--- config.mk ---
export PLATFORM = ihp-sg13g2
export DESIGN_NAME = regfile_ctrl
export DESIGN_NICKNAME = d
export VERILOG_FILES = /design/src/rtl/regfile_ctrl_pkg.sv /design/src/rtl/regfile_ctrl.sv
export SDC_FILE = /design/constraint.sdc
export NUM_CORES = 1
export LEC_CHECK = 0
export ABC_AREA = 0
export ABC_CLOCK_PERIOD_IN_PS = 2400
export BUFFER_PORTS_ARGS = -buffer_cell sg13g2_buf_2
export CAP_MARGIN = 5
export CELL_PAD_IN_SITES_DETAIL_PLACEMENT = 1
export CELL_PAD_IN_SITES_GLOBAL_PLACEMENT = 1
export CORE_MARGIN = 35
export CORE_UTILIZATION = 49
export DETAILED_ROUTE_END_ITERATION = 12
export PLACE_DENSITY_LB_ADDON = 0.1
export SLEW_MARGIN = 10
export SYNTH_ARGS = -nofsm -noshare
export SYNTH_HDL_FRONTEND = slang
export SYNTH_SLANG_ARGS = --single-unit
--- constraint.sdc ---
create_clock -name clk -period 2.4 [get_ports clk]
set_input_delay 0.24 -clock clk [delete_from_list [all_inputs] [get_ports clk]]
set_output_delay 0.24 -clock clk [all_outputs]
set_load 0.02 [all_outputs]
--- src/rtl/regfile_ctrl_pkg.sv ---
// Shared encodings and widths for the register-file command sequencer.
// Imported by the controller and by anything that decodes its opcodes.
package regfile_ctrl_pkg;

  localparam int RF_N = 16;
  localparam int RF_K = 3;

  typedef enum logic [1:0] {
    OP_LOAD = 2'b00,
    OP_READ = 2'b01,
    OP_MOVE = 2'b10,
    OP_SWAP = 2'b11
  } op_t;

  typedef enum logic [2:0] {
    IDLE = 3'd0,
    RD_A = 3'd1,
    RD_B = 3'd2,
    WR_A = 3'd3,
    WR_B = 3'd4,
    RESP = 3'd5
  } state_t;

endpackage

--- src/rtl/regfile_ctrl.sv ---
// Register-file command sequencer: turns LOAD/READ/MOVE/SWAP commands into
// multi-cycle read/write sequences on the raw port and returns one result word.
module regfile_ctrl
  import regfile_ctrl_pkg::*;
#(
  parameter int n = RF_N,
  parameter int k = RF_K
) (
  input  logic         clk,
  input  logic         rst_n,
  input  logic         cmd_valid,
  output logic         cmd_ready,
  input  logic [1:0]   cmd_op,
  input  logic [k-1:0] cmd_rd,
  input  logic [k-1:0] cmd_rs,
  input  logic [n-1:0] cmd_imm,
  output logic         rsp_valid,
  input  logic         rsp_ready,
  output logic [n-1:0] rsp_data,
  output logic         busy,
  output logic [n-1:0] rf_data_in,
  output logic [k-1:0] rf_writenum,
  output logic         rf_write,
  output logic [k-1:0] rf_readnum,
  input  logic [n-1:0] rf_data_out
);

  state_t       state_q, state_d;
  op_t          op_q;
  logic [k-1:0] rd_q, rs_q;
  logic [n-1:0] imm_q, tmp_a, tmp_b;

  // NOTE: state and captured operands use non-blocking assignments so every
  // flop samples pre-edge values regardless of statement order.
  always_ff @(posedge clk or negedge rst_n) begin
    if (!rst_n) begin
      state_q <= IDLE;
      op_q    <= OP_LOAD;
      rd_q    <= '0;
      rs_q    <= '0;
      imm_q   <= '0;
      tmp_a   <= '0;
      tmp_b   <= '0;
    end else begin
      state_q <= state_d;
      if (cmd_valid && cmd_ready) begin
        op_q  <= op_t'(cmd_op);
        rd_q  <= cmd_rd;
        rs_q  <= cmd_rs;
        imm_q <= cmd_imm;
      end
      if (state_q == RD_A) tmp_a <= rf_data_out;
      if (state_q == RD_B) tmp_b <= rf_data_out;
    end
  end

  // NOTE: every output and state_d gets a default before the case so no
  // path through the block leaves a value unassigned (no latches).
  always_comb begin
    state_d     = state_q;
    cmd_ready   = 1'b0;
    rsp_valid   = 1'b0;
    rsp_data    = '0;
    rf_write    = 1'b0;
    rf_writenum = '0;
    rf_readnum  = '0;
    rf_data_in  = '0;
    case (state_q)
      IDLE: begin
        cmd_ready = 1'b1;
        if (cmd_valid) state_d = (op_t'(cmd_op) == OP_LOAD) ? WR_A : RD_A;
      end
      RD_A: begin
        rf_readnum = rs_q;
        case (op_q)
          OP_READ: state_d = RESP;
          OP_MOVE: state_d = WR_A;
          default: state_d = RD_B;
        endcase
      end
      RD_B: begin
        rf_readnum = rd_q;
        state_d    = WR_A;
      end
      WR_A: begin
        rf_write    = 1'b1;
        rf_writenum = rd_q;
        rf_data_in  = (op_q == OP_LOAD) ? imm_q : tmp_a;
        state_d     = (op_q == OP_SWAP) ? WR_B : RESP;
      end
      WR_B: begin
        rf_write    = 1'b1;
        rf_writenum = rs_q;
        rf_data_in  = tmp_b;
        state_d     = RESP;
      end
      RESP: begin
        rsp_valid = 1'b1;
        // SWAP returns the old Rd, which was parked in tmp_b
        if (op_q == OP_LOAD)      rsp_data = imm_q;
        else if (op_q == OP_SWAP) rsp_data = tmp_b;
        else                      rsp_data = tmp_a;
        if (rsp_ready) state_d = IDLE;
      end
      default: state_d = IDLE;
    endcase
  end

  assign busy = (state_q != IDLE);

endmodule

Yosys cells after proc, flatten, opt, wreduce, memory -nomap -nowiden. Cells that the tools add are included.

Register bits: 59. Bits of input ports: 44. Output and inout port bits: 42. Logic and storage cells: 40.

Equality and inequality tests: 10. Muxes and demuxes: 16. Reductions and logical operators: 7.

Operators with widths (number): two-way mux 16 bit (4); one-hot mux 16 bit (2 select lines) (1); one-hot mux 3 bit (2 select lines) (3); one-hot mux 3 bit (6 select lines) (1); equality test 3 x 2 -> 1 bit (second input constant) (2); equality test 3 bit (second input constant) (2); two-way mux 3 bit (2); equality test 2 bit (second input constant) (2); zero test 2 bit (2); two-way mux 1 bit (4); != test 2 bit (second input constant) (2); equality test 3 x 1 -> 1 bit (second input constant) (1); zero test 3 bit (1); nonzero test 3 bit (1); equality test 2 x 1 -> 1 bit (second input constant) (1); two-way mux 2 bit (1); AND reduction 2 bit (1); OR reduction 2 bit (1); logical AND 1 bit (1).

Logic depth before layout (Yosys ltp). Gate-level depths: netlist (run 1).

Word-level depth: 4. Depth in mapped cells: 8. Gate-level depth less buffers: 5.

Worst setup path after synthesis (run 1). No wires, ideal clock.

Kind: register to output. From: reg op_q[0]. To: out rf_data_in[0]. Arrival time: 0.880 ns. Data required time: 2.160 ns. Path slack: 1.280 ns. Cell stages (with the launch flop): 7. Path buffers: 3. Path through: dfrbpq_1 > buf_8 > or2_1 > buf_4 > buf_8 > mux2_1 > o21ai_1.

Word-level cells in the longest chain between the ends: 3.

Ends and longest elaborated chain: from (decl) (line regfile_ctrl.sv:29) `op_t op_q;`; from (signal assigned) (line regfile_ctrl.sv:47) `op_q <= op_t'(cmd_op);`; zero test 2 bit (line regfile_ctrl.sv:88) `rf_data_in = (op_q == OP_LOAD) ? imm_q : tmp_a;`; two-way mux 16 bit (line regfile_ctrl.sv:88); one-hot mux 16 bit (2 select lines) (line regfile_ctrl.sv:68) `case (state_q)`; to (decl) (line regfile_ctrl.sv:21) `output logic [n-1:0] rf_data_in,`.

Every way passes these cells.

Final worst setup path (run 1).
From: reg op_q[0]. To: out rsp_data[10].

Word-level cells in the longest chain between the ends: 4. Elaborated cells between the ends (all ways): 5. Those cells by class: eq/ne (1); mux (3); reduce/logical (1).

Ends and longest elaborated chain: equality test 2 bit (line regfile_ctrl.sv:101) `else if (op_q == OP_SWAP) rsp_data = tmp_b;`; two-way mux 16 bit (line regfile_ctrl.sv:101); two-way mux 16 bit * (line regfile_ctrl.sv:100) `if (op_q == OP_LOAD) rsp_data = imm_q;`; two-way mux 16 bit * (line regfile_ctrl.sv:68); to (decl) (line regfile_ctrl.sv:19) `output logic [n-1:0] rsp_data,`.

Mark *: on every way between the ends. The rest lies on a longest branch, timed or not.

==> results.md, run 1 <==
- Outcome: finished with violations
- Failing checks: max-fanout violations
- R2R cell count: 6
- CTS H-Tree Depth: 4
- Main synth FF type: dfrbpq_1
- Synthesized area: 6539 um^2
- Clk buf depth: 2
- Drt pass-1 iters: 4
- CTS Root Cell: buf_4
- Hold Slack: 0.1012 ns
- Effective utilization at floorplan: 0.5178
- CTS-repair resized insts: 0
- Buffers added on ports: 85
- Max transition margin: 0.8687
- Most frequent cells in the layout: mux2_1, buf_2, dfrbpq_1, inv_1, buf_1
- Later-pin clock latency in the skew report: 0.33 ns
- Post-Place Cell Area: 7154 um^2
- Routed len/inst: 35.01 um
- Grt Metal3 use: 0.09691
- Final Cycle Share: 0.8210
- Crit Path Max Fanout: 8
- Fin crit period: 1.970 ns
- Vias per Instance: 6.011
- Nets@finish: 491
- Post-synthesis sequential area ratio: 0.4420
- FMAX: 507.5 MHz
- Residual DRC: 0
- Fin area: 7573 um^2
- Setup CP Type: register to output pin
- Power Density: 709.7 nW/um^2
- Worst Path Required: 2.16 ns
- Drt initial violations: 50
- Total GRT Usage: 0.06258
- Clock Pin Slew Worst Setup and Hold Paths: 0.03 ns
- Post-route core utilization: 0.5997
- Max_cap viols: 0
- N_taps: 0
- P_leak: 329.0 nW
- Crit path DAT: 1.73 ns
- Commonest non-fill, non-tap cell in the layout: mux2_1
- First-pass GRT wire length: 23630 um
- Setup TNS: 0 ns
- Vias in the first global route: 3069
- Library cells used by synthesis: 27
- Site Rows: 29
- Initial antenna violation count: 0
- CP Capture Type: output pin
- CTS Buf Count: 17
- Drt total wl: 15750 um
- Tightest Hold Check Type: primary input to register
- Post-Synthesis Cells: 329
- Share of cells above drive strength 1: 0.2422
- Min-Delay Path Depth: 2
- Metal2 usage: 0.1600
- RD Place Congestion: 0.5161
- Setup crit start kind: register
- Setup bufs post-CTS: 0
- CTS Hold Bufs: 0
- Vias: 2705
- Ys Warns: 1
- Fin. Hold Viols: 0
- Mean Syn Cell Area: 19.88 um^2
- Yosys reg bits: 59
- Clock sinks: 59
- Die area: 34420 um^2
- Filler cells: 789
- DRT antenna net count: 0
- I/O pin total: 86
- CTS tree: done
- Post-DP HPWL: 12750 um
- Layout Skew: 0.003711 ns
- Largest net degree at the start of global routing: 17
- Slew Viols, Final: 0
- Die width: 185.5 um
- Core area: 12630 um^2
- GR Util Metal4: 0
- Endpoints failing setup: 0
- Gr busiest metal: Metal2
- Overflow left after global routing: 0
- Diode count: 0
- RSZ-0062 raised after global routing: false
- Die H: 185.5 um
- Area delta synth->final: 15.82%
- Worst VDD drop: 0.009667 V
- Max-fanout violation count: 1
- Worst-margin pin slew: 0.3292 ns
- Mapped Nets: 373
## stage by stage
stage,std cells,setup slack [ns],power [mW]
2_1_floorplan,329,1.280,4.106
3_3_place_gp,428,0.8279,4.524
3_5_place_dp,428,0.7755,4.611
4_1_cts,450,0.4296,5.424
5_1_grt,450,0.3002,5.683
6_report,450,0.4296,5.375
## routing by layer
layer	up-vias	wire length (um)
Metal5	-	0
Metal4	0	183
Metal3	30	6710
Metal2	1264	8859
Metal1	1411	-
## area by class of cell
type                            count  area, um^2  share of cell area
Inverter                           38       214.1             0.02827
Sequential cell                    59        2890              0.3816
Clock buffer                       17       391.9             0.05175
Clock inverter                      5       27.22            0.003594
Timing Repair Buffer              124        1054              0.1392
Multi-Input combinational cell    207        2996              0.3955
## flip-flops by register name, summed over array words and instances (netlist names)
name,count
rs_q,3
state_q,3
tmp_b,16
tmp_a,16
op_q,2
rd_q,3
imm_q,16
## logic make-up after synthesis
kind of cell,Yosys count,share of synthesized area
DFF,59,0.4420
AOI/OAI and AO/OA,30,0.04412
and+or+nand+nor,57,0.08102
buffers and inverters,63,0.09989
muxes,120,0.3330
## power breakdown
group          switching (mW)  internal, mW
Sequential              0.271          2.02
Combinational            1.04          1.24
Clock                   0.295         0.507
Total                    1.61          3.77
## worst max-delay path, cell delays in order (launching register included)
cell	delay, ns
dfrbpq_1	0.18
buf_1	0.21
buf_1	0.24
buf_1	0.26
mux2_1	0.22
mux2_1	0.12
and2_1	0.08
buf_2	0.09
## Yosys cell counts, types with 2 or more instances
| library cell | count | area, um^2 |
|---|---|---|
| nor2b_1 | 2 | 18.14 |
| and2_1 | 17 | 154.2 |
| buf_4 | 3 | 43.55 |
| mux2_1 | 120 | 2177 |
| nor3_1 | 4 | 36.29 |
| nor2_2 | 2 | 21.77 |
| nand2_2 | 2 | 21.77 |
| a21oi_1 | 3 | 27.22 |
| nand4_1 | 3 | 32.66 |
| buf_1 | 4 | 29.03 |
| buf_16 | 2 | 90.72 |
| inv_1 | 36 | 196.0 |
| dfrbpq_1 | 59 | 2890 |
| o21ai_1 | 23 | 208.7 |
| or2_1 | 2 | 18.14 |
| nand3_1 | 17 | 154.2 |
| buf_2 | 7 | 63.50 |
| buf_8 | 9 | 212.3 |
| nor2_1 | 2 | 14.52 |
| nand2_1 | 3 | 21.77 |
| a21o_1 | 3 | 38.10 |
## path summary, 6_finish.rpt
kind / start / endpoint / slack, ns
max in group asynchronous: rst_n / tmp_b[0] / 1.56
min in group asynchronous: rst_n / tmp_a[15] / 0.16
min reg2reg: rs_q[0] / rs_q[0] / 0.32
max reg2reg: state_q[1] / tmp_b[9] / 0.85
max: op_q[0] / rsp_data[10] / 0.43
min: cmd_imm[4] / imm_q[4] / 0.10
Power figures use the tool's default switching activity.
==> inputs of run 2 (changes only) <==
--- a/config.mk
+++ b/config.mk
@@ -5,14 +5,14 @@
 export SDC_FILE = /design/constraint.sdc
 export NUM_CORES = 1
 export LEC_CHECK = 0
-export ABC_AREA = 0
-export ABC_CLOCK_PERIOD_IN_PS = 2400
+export ABC_AREA = 1
+export ABC_CLOCK_PERIOD_IN_PS = 1700
 export BUFFER_PORTS_ARGS = -buffer_cell sg13g2_buf_2
 export CAP_MARGIN = 5
 export CELL_PAD_IN_SITES_DETAIL_PLACEMENT = 1
 export CELL_PAD_IN_SITES_GLOBAL_PLACEMENT = 1
 export CORE_MARGIN = 35
-export CORE_UTILIZATION = 49
+export CORE_UTILIZATION = 37
 export DETAILED_ROUTE_END_ITERATION = 12
 export PLACE_DENSITY_LB_ADDON = 0.1
 export SLEW_MARGIN = 10
==> constraint.sdc (replaced) <==
create_clock -name clk -period 1.7 [get_ports clk]
set_input_delay 0.17 -clock clk [delete_from_list [all_inputs] [get_ports clk]]
set_output_delay 0.17 -clock clk [all_outputs]
set_load 0.02 [all_outputs]
==> run 2 against run 1 <==
The run still ends with max-fanout violations unresolved. Count of clock-buffer cells in the layout unchanged. Sequential power up 31%. Synthesized cell count up 21%. Register-to-register slack worse by 0.39 ns. Design area down 4.8%. Combinational power about the same. Critical path depth down 1. Wire length down 0.84%. Critical endpoint is now rsp_data[2]. Utilization down 12 points. Largest power group unchanged. Largest cell class is now registers. Flip-flop and latch count unchanged.
==> results.md, run 2 <==
- Mean Syn Cell Area: 14.27 um^2 (-28%)
- FMAX: 628.4 MHz
- Clock sinks: 59 (unchanged)
- Simple-Gate Fraction of Synth Area: 0.1823 (+0.1013)
- WL Metal4: 44 um (-76%)
- Tightest Hold Check Type: primary input to register
- Metal3 WL: 6908 um (+3.0%)
- Vias per Instance: 5.507 (-8.4%)
- Effective utilization at floorplan: 0.3801 (-0.1377)
- Failing checks: max-fanout violations
- Site Rows: 32 (+10%)
- Later-pin clock latency in the skew report: 0.33 ns (about the same)
- Drt pass-1 iters: 4 (unchanged)
- Setup CP Type: register to output pin
- Residual DRC: 0 (unchanged)
- Share of cells above drive strength 1: 0.2196 (-0.02267)
- I/O pin total: 86 (unchanged)
- Slew Viols, Final: 0 (unchanged)
- Crit path DAT: 1.42 ns (-0.31 ns)
- Layout Skew: 0.002949 ns (-0.0007615 ns)
- Finished Layout Cells: 542 (+20%)
- Drt initial violations: 106 (+110%)
- Overflow left after global routing: 0 (unchanged)
- Endpoints failing setup: 0 (unchanged)
- Buffers added on ports: 85 (unchanged)
- Power Density: 892.6 nW/um^2 (+26%)
- CP Capture Type: output pin
- Largest area contributor in the netlist: dfrbpq_1
- Regs by FF count: imm_q (16), tmp_a (16), tmp_b (16)
- Reg-to-reg setup timing slack: 0.46 ns (-0.39 ns)
- Initial antenna violation count: 0 (unchanged)
- Largest family of logic cells by synthesized area: compound AO/OA/AOI/OAI gates
- Mux contribution to synthesized area: 0.02549 (-0.3075)
- Most frequent cell after synthesis: o21ai_1
- R2R cell count: 7 (+1)
- Min-Delay Path Depth: 3 (+1)
- Worst VDD drop: 0.01199 V (+24%)
- Core area: 14980 um^2 (+19%)
- Compound-Gate Fraction of Synth Area: 0.1880 (+0.1439)
- Xor-xnor portion of the synthesized cell area: 0.002549 (+0.002549)
- Drt total wl: 15620 um (-0.84%)
- Commonest non-fill, non-tap cell in the layout: buf_2
- First-pass GRT wire length: 22540 um (-4.6%)
- Post-synthesis sequential area ratio: 0.5076 (+0.06564)
- Vias: 2985 (+10%)
- Yosys reg bits: 59 (unchanged)
- Worst Path Required: 1.53 ns (-0.63 ns)
- Synthesized area: 5694 um^2 (-13%)
- DP Cell Count: 504 (+18%)
- Outcome: finished with violations
- Nets@finish: 583 (+19%)
- Critical path's most frequent cell: buf_1
- Die width: 194.1 um (+4.6%)
- Fin. Hold Viols: 0 (unchanged)
- P_leak: 473.8 nW (+44%)
- Crit-path cells: nand2_2 > buf_1 > buf_1 > nand2_1 > a21oi_1 > buf_2
- Diode count: 0 (unchanged)
- Setup TNS: 0 ns (unchanged)
- Setup crit start kind: register
- CTS H-Tree Depth: 4 (unchanged)
- Mapped Nets: 443 (+19%)
- Post-DP HPWL: 12470 um (-2.2%)
- Post-Synthesis Cells: 399 (+21%)
- Vias in the first global route: 3183 (+3.7%)
- Largest net degree at the start of global routing: 17 (unchanged)
- Min-Delay Endpoint: imm_q[15]
- Min-delay src: cmd_imm[15]
- CTS tree: done
- Die area: 37660 um^2 (+9.4%)
- Area delta synth->final: 26.64%
- RD Place Congestion: 0.5236 (+1.5%)
- Crit Path Max Fanout: 8 (unchanged)
- Total GRT Usage: 0.05521 (-0.007370)
- Clk buf depth: 2 (unchanged)
- Max transition margin: 0.8350 (-0.03373)
- Final Cycle Share: 0.9361
- RSZ-0062 raised after global routing: false
- CTS Root Cell: buf_4
- Library cells used by synthesis: 20 (-26%)
- Metal2 WL: 8668 um (-2.2%)
- Synth top area cells: dfrbpq_1, o21ai_1, nand2_1
- Post-route total power: 6.436 mW (+20%)
- CP peak stage delay: 0.24 ns (-0.02 ns)
- Routed len/inst: 28.82 um (-18%)
- CTS Buf Count: 17 (unchanged)
- DRT antenna net count: 0 (unchanged)
- Yosys top cell area share: 0.5076 (+0.06564)
- RR Endpoint: tmp_b[7]
- Post-route core utilization: 0.4813 (-0.1184)
- Most frequent cells in the layout: buf_2, o21ai_1, nand2_1, inv_1, dfrbpq_1
- Worst-margin pin slew: 0.4138 ns (+0.08458 ns)
- Slowest CP cell: dfrbpq_1
- Clock Pin Slew Worst Setup and Hold Paths: 0.03 ns (about the same)
- RR Startpoint: state_q[1]
- Max_cap viols: 0 (unchanged)
- Commonest cells post-synth: o21ai_1, nand2_1, dfrbpq_1
- Max-fanout violation count: 1 (unchanged)
- Main synth FF type: dfrbpq_1
- Die H: 194.1 um (+4.6%)
- Ys Warns: 1 (unchanged)
- Fin crit period: 1.591 ns
- N_taps: 0 (unchanged)
## run 2: cell types whose count changed after synthesis, sizes merged, moves of 22 or more
| cell | previous run | this run |
|---|---|---|
| mux2 | 120 | 8 |
| nand2 | 5 | 79 |
| o21ai | 23 | 83 |
| a21oi | 3 | 35 |
| nor2 | 4 | 28 |
| inv | 38 | 60 |
## run 2: kinds of logic after synthesis
| group | after synthesis |
|---|---|
| compound gates | 118 |
| xor+xnor | 1 |
| flops | 59 |
| buf+inv | 80 |
| simple gates | 133 |
| mux | 8 |
## run 2: per-layer routing
metal	global-route usage	up-vias	share of wire
Metal2	0.1384	1361	0.55
Metal4	0	0	0.0028
Metal5	0	-	0
Metal1	-	1604	-
Metal3	0.08770	20	0.44
## run 2: worst max path at each step
stage                     cells after the start  slack, ns    start           end
final                                         6       0.11  op_q[0]   rsp_data[2]
after global routing                          6      0.006  op_q[0]   rsp_data[2]
after CTS                                     6       0.03  op_q[0]   rsp_data[7]
after detailed placement                      6       0.39  op_q[0]   rsp_data[7]
after global placement                        6       0.43  op_q[0]   rsp_data[7]
after floorplan                               5       0.72  op_q[0]  rsp_data[11]
## run 2: worst max-delay path: cells and delay by family, from the launching register on
kind	cells	cell delay [ns]
buffers and inverters	3	0.53
DFF	1	0.24
and+or+nand+nor	2	0.22
AOI/OAI and AO/OA	1	0.09
## run 2: cell type report
class / instances / area, um^2
repair buffers: 141 / 1299
flip-flops and latches: 59 / 2890
clock buffers: 17 / 391.9
clock inverters: 5 / 27.22
fillers: 1088 / 7769
multi-input cells: 260 / 2268
inverters: 60 / 333.9
## run 2: report_power, final
part	total, mW	switching (mW)	internal, mW
registers	3.01	0.217	2.80
logic	2.29	1.44	0.852
clock network	1.14	0.420	0.717
## run 2: what timing repair did
action / in CTS / in global routing
hold buffers: 0 / 12
gates resized for setup: 0 / 3
setup endpoints to repair: 0 / 27
setup buffers: 0 / 4
hold endpoints to repair: 0 / 12
## run 2: through the flow
| stage | cell area, um^2 | worst slack (ns) | hold WS (ns) |
|---|---|---|---|
| final | 7210 | 0.1087 | 0.01355 |
| after global routing | 7210 | 0.005506 | 0.0001494 |
| after CTS | 6980 | 0.03257 | 0.0006107 |
| after detailed placement | 6561 | 0.3872 | 0.2817 |
| after global placement | 6561 | 0.4318 | 0.2778 |
| after floorplan | 5694 | 0.7242 | 0.2655 |
